`src/rtl/axi_read_bus_rr_pkg.sv`:
```
// Shared constants for the N-to-1 AXI3 read interconnect: state encoding,
// AXI field widths and arbitration mode selectors.
package axi_read_bus_rr_pkg;

    localparam int unsigned LEN_W   = 4;
    localparam int unsigned SIZE_W  = 3;
    localparam int unsigned BURST_W = 2;
    localparam int unsigned LOCK_W  = 2;
    localparam int unsigned CACHE_W = 4;
    localparam int unsigned PROT_W  = 3;
    localparam int unsigned RESP_W  = 2;
    localparam int unsigned CNT_W   = LEN_W + 1;

    localparam logic [1:0] ST_IDLE = 2'd0;
    localparam logic [1:0] ST_ADDR = 2'd1;
    localparam logic [1:0] ST_DATA = 2'd2;

    localparam bit ARB_FIXED = 1'b0;
    localparam bit ARB_RR    = 1'b1;

endpackage

```
`src/rtl/axi_read_bus_rr_arbiter.sv`:
```
// One-hot winner select: round-robin starting after ptr, or lowest index first.
module axi_read_bus_rr_arbiter
    import axi_read_bus_rr_pkg::*;
#(
    parameter int unsigned NUM_M = 3,
    parameter int unsigned IDX_W = $clog2(NUM_M),
    parameter bit          RR_EN = ARB_RR
) (
    input  logic [NUM_M-1:0] req,
    input  logic [IDX_W-1:0] ptr,
    output logic [NUM_M-1:0] winner_c,
    output logic [IDX_W-1:0] winner_idx_c
);

    logic [IDX_W-1:0] cand;
    logic             found;

    // Scan candidates in priority order; first requester wins.
    always_comb begin
        winner_c     = '0;
        winner_idx_c = '0;
        found        = 1'b0;
        cand         = '0;
        for (int unsigned k = 0; k < NUM_M; k++) begin
            if (RR_EN) cand = IDX_W'((32'(ptr) + 32'd1 + k) % NUM_M);
            else       cand = IDX_W'(k);
            if (!found && req[cand]) begin
                found          = 1'b1;
                winner_c[cand] = 1'b1;
                winner_idx_c   = cand;
            end
        end
    end

endmodule

```
`src/rtl/axi_read_bus_rr.sv`:
```
// N-master to 1-slave AXI3 read interconnect; grant held from AR handshake
// through the last R beat, with an R-channel beat-count/ID checker.
module axi_read_bus_rr
    import axi_read_bus_rr_pkg::*;
#(
    parameter int unsigned NUM_M  = 3,
    parameter int unsigned ID_W   = 4,
    parameter int unsigned ADDR_W = 32,
    parameter int unsigned DATA_W = 32,
    parameter bit          RR_EN  = ARB_RR
) (
    input  logic                      clk,
    input  logic                      rst_n,
    output logic                      busy,
    output logic                      proto_err,
    output logic [ID_W-1:0]           arid,
    output logic [ADDR_W-1:0]         araddr,
    output logic [LEN_W-1:0]          arlen,
    output logic [SIZE_W-1:0]         arsize,
    output logic [BURST_W-1:0]        arburst,
    output logic [LOCK_W-1:0]         arlock,
    output logic [CACHE_W-1:0]        arcache,
    output logic [PROT_W-1:0]         arprot,
    output logic                      arvalid,
    input  logic                      arready,
    input  logic [ID_W-1:0]           rid,
    input  logic [DATA_W-1:0]         rdata,
    input  logic [RESP_W-1:0]         rresp,
    input  logic                      rlast,
    input  logic                      rvalid,
    output logic                      rready,
    input  logic [NUM_M-1:0]          m_req,
    output logic [NUM_M-1:0]          m_grnt,
    input  logic [NUM_M*ID_W-1:0]     m_arid,
    input  logic [NUM_M*ADDR_W-1:0]   m_araddr,
    input  logic [NUM_M*LEN_W-1:0]    m_arlen,
    input  logic [NUM_M*SIZE_W-1:0]   m_arsize,
    input  logic [NUM_M*BURST_W-1:0]  m_arburst,
    input  logic [NUM_M*LOCK_W-1:0]   m_arlock,
    input  logic [NUM_M*CACHE_W-1:0]  m_arcache,
    input  logic [NUM_M*PROT_W-1:0]   m_arprot,
    input  logic [NUM_M-1:0]          m_arvalid,
    output logic [NUM_M-1:0]          m_arready,
    output logic [NUM_M*ID_W-1:0]     m_rid,
    output logic [NUM_M*DATA_W-1:0]   m_rdata,
    output logic [NUM_M*RESP_W-1:0]   m_rresp,
    output logic [NUM_M-1:0]          m_rlast,
    output logic [NUM_M-1:0]          m_rvalid,
    input  logic [NUM_M-1:0]          m_rready
);

    localparam int unsigned IDX_W = $clog2(NUM_M);

    logic [1:0]         state, state_nxt;
    logic [IDX_W-1:0]   gnt_idx, rr_ptr, winner_idx_c;
    logic [NUM_M-1:0]   winner_c, ar_sel, r_sel;
    logic [CNT_W-1:0]   beat_cnt, cnt_nxt, len_p1;
    logic [ID_W-1:0]    cap_id;
    logic [LEN_W-1:0]   cap_len;
    logic               beat, beat_err, ar_hs;

    logic [ID_W-1:0]    s_arid    [NUM_M];
    logic [ADDR_W-1:0]  s_araddr  [NUM_M];
    logic [LEN_W-1:0]   s_arlen   [NUM_M];
    logic [SIZE_W-1:0]  s_arsize  [NUM_M];
    logic [BURST_W-1:0] s_arburst [NUM_M];
    logic [LOCK_W-1:0]  s_arlock  [NUM_M];
    logic [CACHE_W-1:0] s_arcache [NUM_M];
    logic [PROT_W-1:0]  s_arprot  [NUM_M];

    axi_read_bus_rr_arbiter #(
        .NUM_M (NUM_M),
        .IDX_W (IDX_W),
        .RR_EN (RR_EN)
    ) u_arb (
        .req          (m_req),
        .ptr          (rr_ptr),
        .winner_c     (winner_c),
        .winner_idx_c (winner_idx_c)
    );

    assign ar_sel = m_grnt & {NUM_M{state == ST_ADDR}};
    assign r_sel  = m_grnt & {NUM_M{state == ST_DATA}};

    // Per-master slices: unpack AR requests, gate R responses to the owner only.
    for (genvar i = 0; i < NUM_M; i++) begin : g_slice
        assign s_arid[i]    = m_arid[i*ID_W +: ID_W];
        assign s_araddr[i]  = m_araddr[i*ADDR_W +: ADDR_W];
        assign s_arlen[i]   = m_arlen[i*LEN_W +: LEN_W];
        assign s_arsize[i]  = m_arsize[i*SIZE_W +: SIZE_W];
        assign s_arburst[i] = m_arburst[i*BURST_W +: BURST_W];
        assign s_arlock[i]  = m_arlock[i*LOCK_W +: LOCK_W];
        assign s_arcache[i] = m_arcache[i*CACHE_W +: CACHE_W];
        assign s_arprot[i]  = m_arprot[i*PROT_W +: PROT_W];

        assign m_rid[i*ID_W +: ID_W]         = r_sel[i] ? rid   : '0;
        assign m_rdata[i*DATA_W +: DATA_W]   = r_sel[i] ? rdata : '0;
        assign m_rresp[i*RESP_W +: RESP_W]   = r_sel[i] ? rresp : '0;
        assign m_rlast[i]                    = r_sel[i] & rlast;
        assign m_rvalid[i]                   = r_sel[i] & rvalid;
    end

    assign m_arready = ar_sel & {NUM_M{arready}};

    always_comb begin
        arid    = '0;
        araddr  = '0;
        arlen   = '0;
        arsize  = '0;
        arburst = '0;
        arlock  = '0;
        arcache = '0;
        arprot  = '0;
        arvalid = 1'b0;
        if (state == ST_ADDR) begin
            arid    = s_arid[gnt_idx];
            araddr  = s_araddr[gnt_idx];
            arlen   = s_arlen[gnt_idx];
            arsize  = s_arsize[gnt_idx];
            arburst = s_arburst[gnt_idx];
            arlock  = s_arlock[gnt_idx];
            arcache = s_arcache[gnt_idx];
            arprot  = s_arprot[gnt_idx];
            arvalid = m_arvalid[gnt_idx];
        end
    end

    assign rready   = (state == ST_DATA) & m_rready[gnt_idx];
    assign busy     = (state != ST_IDLE);
    assign ar_hs    = arvalid & arready;
    assign beat     = (state == ST_DATA) & rvalid & rready;
    assign cnt_nxt  = beat_cnt + CNT_W'(1);
    assign len_p1   = CNT_W'(cap_len) + CNT_W'(1);
    // Wrong ID, or rlast disagreeing with whether this is the final beat.
    assign beat_err = (rid != cap_id) | (rlast != (cnt_nxt == len_p1));

    always_ff @(posedge clk or negedge rst_n) begin
        if (!rst_n) state <= ST_IDLE;
        else        state <= state_nxt;
    end

    // An accepted AR wins over a same-cycle request drop: the slave owes us data.
    always_comb begin
        state_nxt = state;
        case (state)
            ST_IDLE: if (|m_req) state_nxt = ST_ADDR;
            ST_ADDR: begin
                if (ar_hs)                 state_nxt = ST_DATA;
                else if (!m_req[gnt_idx])  state_nxt = ST_IDLE;
            end
            ST_DATA: if (beat && rlast) state_nxt = ST_IDLE;
            default: state_nxt = ST_IDLE;
        endcase
    end

    always_ff @(posedge clk or negedge rst_n) begin
        if (!rst_n) begin
            m_grnt    <= '0;
            gnt_idx   <= '0;
            rr_ptr    <= IDX_W'(NUM_M - 1);
            beat_cnt  <= '0;
            cap_id    <= '0;
            cap_len   <= '0;
            proto_err <= 1'b0;
        end else begin
            proto_err <= beat & beat_err;
            if (state == ST_IDLE && state_nxt == ST_ADDR) begin
                m_grnt  <= winner_c;
                gnt_idx <= winner_idx_c;
            end else if (state != ST_IDLE && state_nxt == ST_IDLE) begin
                m_grnt  <= '0;
            end
            if (state == ST_ADDR && ar_hs) begin
                cap_id   <= arid;
                cap_len  <= arlen;
                beat_cnt <= '0;
            end else if (beat) begin
                beat_cnt <= cnt_nxt;
            end
            if (RR_EN && beat && rlast) rr_ptr <= gnt_idx;
        end
    end

endmodule
```
`config.mk`:
```
export PLATFORM = asap7
export DESIGN_NAME = axi_read_bus_rr
export DESIGN_NICKNAME = d
export VERILOG_FILES = /design/src/rtl/axi_read_bus_rr_pkg.sv /design/src/rtl/axi_read_bus_rr_arbiter.sv /design/src/rtl/axi_read_bus_rr.sv
export SDC_FILE = /design/constraint.sdc
export NUM_CORES = 1
export LEC_CHECK = 0
export ABC_CLOCK_PERIOD_IN_PS = 365
export BUFFER_PORTS_ARGS = -buffer_cell BUFx2_ASAP7_75t_R
export CAP_MARGIN = 15
export CORE_MARGIN = 3
export CORE_UTILIZATION = 25
export CORNER = BC
export DETAILED_ROUTE_END_ITERATION = 8
export PLACE_DENSITY_LB_ADDON = 0.1
export SETUP_SLACK_MARGIN = 50.0
export SYNTH_ARGS = -nofsm -noshare
export SYNTH_HDL_FRONTEND = slang
export SYNTH_SLANG_ARGS = --single-unit
export TNS_END_PERCENT = 10
```
`constraint.sdc`:
```
# times in ps, capacitances in fF
create_clock -name clk -period 365 [get_ports clk]
set_input_delay 91.25 -clock clk [delete_from_list [all_inputs] [get_ports clk]]
set_output_delay 91.25 -clock clk [all_outputs]
set_load 0.5 [all_outputs]
```
==> run summary, run 1 <==
post-synthesis simple-gate area fraction - 43.9%
DR pass1 iterations - 4
XOR/XNOR Fraction of Synth Area - 3.38%
hold_buf cts - 0
pins over their slew limit - 0
worst skew pair latency - 41 ps
clk buf depth - 2
total congestion overflow - 0
Hold Crit Class - register to register
Critical Path RT - 274 ps
area of the core - 225 um^2
crit path capture type - output pin
setup_tns - 0 ps
Placement Rows - 55
Mapped Cells - 544
Via density - 6.47
# diodes - 0
Die W - 21.2 um
WL per Instance - 3.19 um
leak pwr - 55.8 nW
unrepaired setup endpoints after global routing - true
largest net degree at the start of global routing - 60
Post-DRT Antenna Nets - 0
crit-path max FO - 57
drt drc - 0
Inserted Clock Buffers - 3
area fraction in compound gates after synthesis - 28.2%
Netlist cell types - 33
Final Util - 39.7%
Place WS - 69.3 ps
GRT Total Usage - 8.31%
P&R area growth vs syn - 55.2%
area share of the largest cell type after synthesis - 19.4%
final worst slack - 13.3 ps
total of max-cap violations - 0
post-synthesis sequential area ratio - 15.2%
max_slew headroom - 54.2%
CTS sink cnt - 23
M2 wire length - 981 um
M3 wire len - 1110 um
gp weighted congestion - 0.559
Starting Density - 25.6%
dpl hpwl - 2800 um
Via Count - 6700
Fmax - 2840 MHz
CTS H-tree lvls - 1
CTS Root Cell - BUFx4
Die ar. - 447 um^2
nets - 1141
IR drop worst, VDD - 4020 uV
leading area contributor after synthesis - AND3x1
Ys Warns - 1
Cell Area, Synth - 57.4 um^2
WS Path Type - register to output pin
M4 routed WL - 763 um
status - completed
Final min period - 352 ps
WL final - 3310 um
share of cells above drive strength 1 - 62.3%
vias in the first global route - 6393
Slew @ Worst Pin - 146 ps
I/O Pins - 398
Final period util - 96.4%
TritonCTS clock tree - built
DR iter-0 viols - 206
Adder-Cell Fraction of Synth Area - 0%
Setup crit start kind - register
synthesized flop and latch total - 23
syn_area_per_cell - 0.106 um^2
die height - 21.2 um
WP data arrival - 261 ps
input/output buffers - 397
largest family of logic cells by synthesized area - simple AND/OR/NAND/NOR gates
Pwr per Cell Area - 17500 nW/um^2
top cells by area, synth - AND3x1, AND2x2, DFFASRHQNx1
final hold slack - 53.4 ps
first-pass GRT wire length - 4500 um
Setup Skew - 2.72 ps
final hold viol count - 0
CTS clock-pin slew for the worst setup and hold paths - 22 ps
final setup fails - 0
==> cells by family (layout without fill, tap and decap cells) <==
| group | after synthesis | after routing |
|---|---|---|
| simple gates | 282 | 283 |
| compound gates | 148 | 148 |
| buf+inv | 78 | 437 |
| flops | 23 | 23 |
| xor+xnor | 12 | 12 |
| other cells | 1 | 23 |
==> per-stage QoR <==
step	std cells	cell area [um^2]	power (W)
6_report	1036	89.1	0.00156
5_1_grt	1036	89.1	0.00164
4_1_cts	1031	88.3	0.00155
3_5_place_dp	1025	87.4	0.00147
3_3_place_gp	1025	87.4	0.00148
2_1_floorplan	566	58.4	0.00115
==> synthesized netlist by cell type <==
cell / count
INVx1: 17
XOR2x2: 3
BUFx6f: 2
TIEHIx1: 1
OA21x2: 14
NAND2x1: 12
INVx2: 1
OAI21x1: 3
AO22x2: 1
BUFx2: 57
NOR3x2: 1
OR3x2: 1
AO32x1: 1
AND5x1: 2
AND3x1: 127
OR3x1: 4
OR4x1: 4
AND2x2: 120
AO22x1: 57
NOR2x1: 7
AOI211x1: 2
NAND3x1: 1
NOR3x1: 1
XNOR2x2: 8
AO21x1: 65
OR4x2: 1
AOI21x1: 3
OA211x2: 1
AND4x1: 1
BUFx3: 1
DFFASRHQNx1: 23
XOR2x1: 1
AO221x1: 1
==> layout by cell type, fill, tap and decap left out, types with 5 or more instances in the layout <==
master / n
AO22x1: 51
AO22x2: 7
AND2x2: 117
BUFx6f: 5
NOR2x1: 7
AO21x1: 65
XNOR2x2: 8
NAND2x1: 12
OA21x2: 14
BUFx2: 397
TIEHIx1: 23
BUFx3: 8
INVx1: 17
DFFASRHQNx1: 23
AND3x1: 127
==> area by class of cell <==
cell class / instances / area [um^2]
tie cells: 23 / 1.01
inverters: 18 / 0.802
clock buffers: 3 / 0.306
flip-flops and latches: 23 / 8.72
clock inverters: 1 / 0.0875
repair buffers: 415 / 31.3
well taps: 110 / 3.21
fillers: 1272 / 135
multi-input cells: 443 / 43.7
==> critical path, stage by stage (launching register included) <==
cell         delay, ps
DFFASRHQNx1         50
BUFx3               17
INVx2                6
BUFx10              19
AO21x1              36
AO22x1              19
AND2x2              14
BUFx2               14
==> power by group <==
part	switching [W]	total (W)	internal [W]	leakage, nW
clock	0.0000330	0.0000547	0.0000217	0.294
sequential	0.0000592	0.000204	0.000145	2.58
combinational	0.000601	0.00130	0.000698	52.9
total	0.000693	0.00156	0.000864	55.8
==> state kept, by name (all words and copies together), names as in the netlist <==
| signal | flops |
|---|---|
| beat_cnt | 5 |
| cap_id | 4 |
| cap_len | 4 |
| gnt_idx | 2 |
| m_grnt | 3 |
| proto_err | 1 |
| rr_ptr | 2 |
| state | 2 |
==> per-layer routing <==
layer	track usage (%)	vias up	share of wire, %
M1	-	2657	-
M2	13.8	3323	30
M3	12.0	537	34
M4	9.94	183	23
M5	6.67	0	14
M6	0	0	0
M7	0	-	0
==> worst paths after layout <==
| path | depth (start not counted) | slack, ps | to | startpoint |
|---|---|---|---|---|
| hold / removal | 2 | 53 | cap_id[3] | cap_id[3] |
| setup / recovery | 7 | 13 | arcache[1] | gnt_idx[0] |
| min in group asynchronous | 1 | 59 | rr_ptr[0] | rst_n |
| hold reg to reg | 2 | 53 | cap_id[3] | cap_id[3] |
| setup reg to reg | 9 | 109 | beat_cnt[0] | gnt_idx[0] |
| max in group asynchronous | 1 | 272 | rr_ptr[1] | rst_n |
==> timing repair <==
| action | 4_1_cts | 5_1_grt |
|---|---|---|
| setup endpoints to repair | 149 | 146 |
| resized for setup | 12 | 12 |
| gates cloned | 2 | 1 |
| endpoints found under the hold margin | 0 | 0 |
| pin swaps | 0 | 5 |
| setup buffers | 0 | 4 |
Note: power is estimated with default switching activity, not from simulation.
==> run 2, diff against run 1 <==
--- a/config.mk
+++ b/config.mk
@@ -9,7 +9,7 @@
 export BUFFER_PORTS_ARGS = -buffer_cell BUFx2_ASAP7_75t_R
 export CAP_MARGIN = 15
 export CORE_MARGIN = 3
-export CORE_UTILIZATION = 25
+export CORE_UTILIZATION = 44
 export CORNER = BC
 export DETAILED_ROUTE_END_ITERATION = 8
 export PLACE_DENSITY_LB_ADDON = 0.1
==> run summary, run 2 (synthesis gave the netlist of run 1 again) <==
TritonCTS clock tree - built
Via Count - 6982
worst skew pair latency - 40 ps
Net Sw Frac - 43.8%
total congestion overflow - 0
final hold slack - 50.6 ps
clk buf depth - 2
cells on worst reg2reg path - 7
max_slew headroom - 59.9%
Setup Skew - 2.38 ps
status - completed
Critical Path RT - 274 ps
Reg with most FFs - beat_cnt
dpl cells - 994
final worst slack - 39.5 ps
DR pass1 iterations - 4
CTS clock-pin slew for the worst setup and hold paths - 19 ps
Inserted Clock Buffers - 3
most frequent cells in the layout - BUFx2, AND3x1, AND2x2
Seq pwr share - 13.2%
M3 wire len - 1110 um
Post-DRT Antenna Nets - 0
largest registers - beat_cnt (5), cap_id (4), cap_len (4)
Fmax - 3070 MHz
Min-Delay Endpoint - cap_id[1]
hold depth - 2
Via density - 6.93
gp weighted congestion - 0.591
final setup fails - 0
leak pwr - 55.5 nW
Final period util - 89.2%
CTS sink cnt - 23
DR iter-0 viols - 223
WL per Instance - 3.00 um
WL final - 3020 um
crit-path max FO - 57
Setup crit start kind - register
largest net degree at the start of global routing - 60
number of flip-flops under the largest register name - 5
reg-to-reg critical path startpoint - gnt_idx[0]
unrepaired setup endpoints after global routing - true
commonest non-fill, non-tap cell in the layout - BUFx2
Crit Reg-Reg Endpoint - cap_len[2]
CTS Root Cell - BUFx4
final hold viol count - 0
share of cells above drive strength 1 - 61.8%
total of max-cap violations - 0
pins over their slew limit - 0
M4 routed WL - 739 um
Hold Crit Class - register to register
crit path capture type - output pin
hold_buf cts - 0
die height - 17.4 um
Clock power frac - 4.4%
P&R area growth vs syn - 53.5%
GRT Total Usage - 11.3%
CP cell instances - INVx2, BUFx10, AO21x1, AO22x2, AND2x2, BUFx2
Placement Rows - 41
dpl hpwl - 2610 um
internal power - 0.000868 W
Slew @ Worst Pin - 128 ps
Worst path max stage delay - 54 ps
WS Path Type - register to output pin
Starting Density - 45.5%
Place WS - 70.3 ps
NetSw - 0.000676 W
critical path's slowest cell - DFFASRHQNx1
input/output buffers - 397
vias in the first global route - 6529
hold path start - cap_id[1]
WP data arrival - 234 ps
M2 wire length - 747 um
Die W - 17.4 um
R2R Setup Slk - 84 ps
Power, Total - 0.00154 W
CTS H-tree lvls - 1
Final min period - 326 ps
nets - 1140
Die ar. - 303 um^2
first-pass GRT wire length - 4180 um
setup_tns - 0 ps
IR drop worst, VDD - 4860 uV
Fillers - 736
Pwr per Cell Area - 17500 nW/um^2
drt drc - 0
non-filler cells, final - 1007
area of the core - 126 um^2
I/O Pins - 398
combinational power share - 82.4%
# diodes - 0
==> run 2: area by class of cell <==
cell class	instances	area, um^2	share of cell area, %
Inverter	18	0.802	0.910
Clock buffer	4	0.539	0.612
Timing Repair Buffer	414	31.0	35.2
Sequential cell	23	8.72	9.89
Tap cell	82	2.39	2.71
Multi-Input combinational cell	443	43.7	49.6
Tie cell	23	1.01	1.14
==> run 2: layer usage <==
layer / vias to the layer above / global-route usage (%) / part of all wire, %
M1: 2655 / - / -
M2: 3412 / 16.8 / 25
M3: 695 / 18.3 / 37
M4: 216 / 13.2 / 24
M5: 4 / 8.88 / 14
M6: 0 / 0 / 0
M7: - / 0 / 0
==> run 2: how the worst max path moves through the flow <==
stage,startpoint,endpoint,slack (ps)
after global routing,gnt_idx[0],araddr[17],46
after global placement,gnt_idx[0],arvalid,73
after floorplan,gnt_idx[0],araddr[24],109
after CTS,gnt_idx[0],arvalid,49
after detailed placement,gnt_idx[0],arvalid,70
final,gnt_idx[0],rready,39
==> run 2: power groups by stage <==
| stage | combinational [W] | clock [W] | sequential (W) |
|---|---|---|---|
| after detailed placement | 0.00123 | 0 | 0.000203 |
| final | 0.00127 | 0.0000677 | 0.000205 |
| after global placement | 0.00122 | 0 | 0.000202 |
| after global routing | 0.00133 | 0.0000700 | 0.000208 |
| after CTS | 0.00125 | 0.0000675 | 0.000204 |
| after floorplan | 0.000965 | 0 | 0.000190 |
==> run 2: what timing repair did <==
item | in CTS | in global routing
resized for setup | 13 | 6
pin swaps | 0 | 2
endpoints found under the setup margin | 146 | 30
setup buffers | 1 | 6
gates cloned | 1 | 1
==> run 2: per-stage QoR <==
step	instance area (um^2)	utilization, %
finish	88.1	69.9
global route	88.1	69.9
CTS	87.2	69.2
detailed placement	86.2	68.3
global placement	86.2	68.3
floorplan	58.4	-
==> run 2: critical path: cells and delay by family, from the launching register on <==
kind                   cells  cell delay, ps
buffers and inverters      3              51
flip-flops                 1              54
AND/OR/NAND/NOR            1              16
AO/OA/AOI/OAI              2              50
==> run 3, diff against run 2 <==
--- a/config.mk
+++ b/config.mk
@@ -5,7 +5,7 @@
 export SDC_FILE = /design/constraint.sdc
 export NUM_CORES = 1
 export LEC_CHECK = 0
-export ABC_CLOCK_PERIOD_IN_PS = 365
+export ABC_CLOCK_PERIOD_IN_PS = 400
 export BUFFER_PORTS_ARGS = -buffer_cell BUFx2_ASAP7_75t_R
 export CAP_MARGIN = 15
 export CORE_MARGIN = 3
==> constraint.sdc (replaced) <==
# times in ps, capacitances in fF
create_clock -name clk -period 400 [get_ports clk]
set_input_delay 100 -clock clk [delete_from_list [all_inputs] [get_ports clk]]
set_output_delay 100 -clock clk [all_outputs]
set_load 0.5 [all_outputs]
==> run summary, run 3 (synthesis gave the netlist of run 1 again) <==
Die W - 17.4 um
commonest non-fill, non-tap cell in the layout - BUFx2
I/O Pins - 398
max_slew headroom - 54.4%
total congestion overflow - 0
final setup fails - 0
CTS Root Cell - BUFx4
Top delay family on crit path - simple AND/OR/NAND/NOR gates
gp weighted congestion - 0.585
GRT Total Usage - 11.1%
Post-DRT Antenna Nets - 0
clk buf depth - 2
CP cell instances - INVx1, AND2x2, AND2x2, BUFx2
Pwr per Cell Area - 15800 nW/um^2
Inserted Clock Buffers - 3
vias in the first global route - 6614
Fillers - 790
IR drop worst, VDD - 3860 uV
Via density - 6.86
Final min period - 351 ps
CP dominant cell by count - AND2x2
crit-path max FO - 57
WL final - 2980 um
CTS clock-pin slew for the worst setup and hold paths - 20 ps
input/output buffers - 397
CTS H-tree lvls - 1
Die ar. - 303 um^2
Buf/Inv on CP - 2
critical path's slowest cell - AND2x2
Via Count - 6857
total of max-cap violations - 0
Hold Crit Class - register to register
leak pwr - 54.1 nW
number of flip-flops under the largest register name - 5
die height - 17.4 um
nets - 1132
Fmax - 2850 MHz
Placement Rows - 41
cts repair resizes - 0
most frequent cells in the layout - BUFx2, AND3x1, AND2x2
DR iter-0 viols - 147
Setup Skew - 2.84 ps
area of the core - 126 um^2
status - completed
P&R area growth vs syn - 51.1%
setup_tns - 0 ps
TritonCTS clock tree - built
Critical Path RT - 300 ps
Reg with most FFs - beat_cnt
postcts setup bufs - 0
unrepaired setup endpoints after global routing - true
share of cells above drive strength 1 - 61.3%
Starting Density - 45.5%
dpl hpwl - 2610 um
WL per Instance - 2.98 um
WS Path Type - register to output pin
WP data arrival - 251 ps
first-pass GRT wire length - 4110 um
Worst path max stage delay - 60 ps
Slew @ Worst Pin - 146 ps
pins over their slew limit - 0
crit path capture type - output pin
Final period util - 87.6%
largest net degree at the start of global routing - 60
Power, Total - 0.00137 W
CTS sink cnt - 23
largest registers - beat_cnt (5), cap_id (4), cap_len (4)
final hold viol count - 0
Setup crit start kind - register
worst skew pair latency - 40 ps
DR pass1 iterations - 4
drt drc - 0
# diodes - 0
-- run 3: changes by cell type in the layout (fill, tap and decap cells not counted), sizes merged --
cell	delta
BUF	-8
-- run 3: repair_timing --
action	in CTS	in global routing
hold endpoints to repair	0	0
setup endpoints to repair	0	86
hold buffers	0	0
-- run 3: layout make-up --
cell class	count	area (um^2)	area share, %
Sequential cell	23	8.72	10.1
Clock buffer	4	0.539	0.622
Inverter	18	0.802	0.924
Timing Repair Buffer	406	29.8	34.4
Tap cell	82	2.39	2.76
Tie cell	23	1.01	1.16
Multi-Input combinational cell	443	43.4	50.1
-- run 3: worst paths after layout --
path                       startpoint    endpoint  slack, ps  cells after the start
max                          state[0]  araddr[23]         49                      4
min                         cap_id[1]   cap_id[1]         51                      2
max reg2reg                gnt_idx[0]  cap_len[2]        116                      6
min reg2reg                 cap_id[1]   cap_id[1]         51                      2
max in group asynchronous       rst_n   rr_ptr[1]        291                      1
min in group asynchronous       rst_n   cap_id[2]         68                      1
-- run 3: power breakdown --
group	switching [W]	internal, W
sequential	0.0000522	0.000132
clock	0.0000272	0.0000349
combinational	0.000523	0.000597
total	0.000603	0.000764
-- run 3: worst register-to-register path, stage by stage, from the launching register on --
cell	delay, ps
DFFASRHQNx1	48
BUFx3	47
AND2x2	35
AO21x1	15
AO22x1	27
NAND2x1	60
OA21x2	38
-- run 3: metrics by stage --
step	setup WS, ps	utilization, %	area, um^2	hold slack (ps)	std cells
3_3_place_gp	99.6	68.3	86.1	50.2	994
3_5_place_dp	96.7	68.3	86.1	50.0	994
6_report	49.5	68.8	86.8	50.7	999
2_1_floorplan	132	-	58.4	48.2	566
5_1_grt	41.1	68.8	86.8	51.1	999
4_1_cts	50.6	68.7	86.7	50.5	998
-- run 3: routing by layer --
layer / wire (um) / vias up / GRT usage, %
M4: 778 / 208 / 13.8
M3: 1070 / 699 / 17.5
M5: 426 / 0 / 9.12
M2: 704 / 3311 / 16.0
M1: - / 2639 / -
M7: 0 / - / 0
M6: 0 / 0 / 0
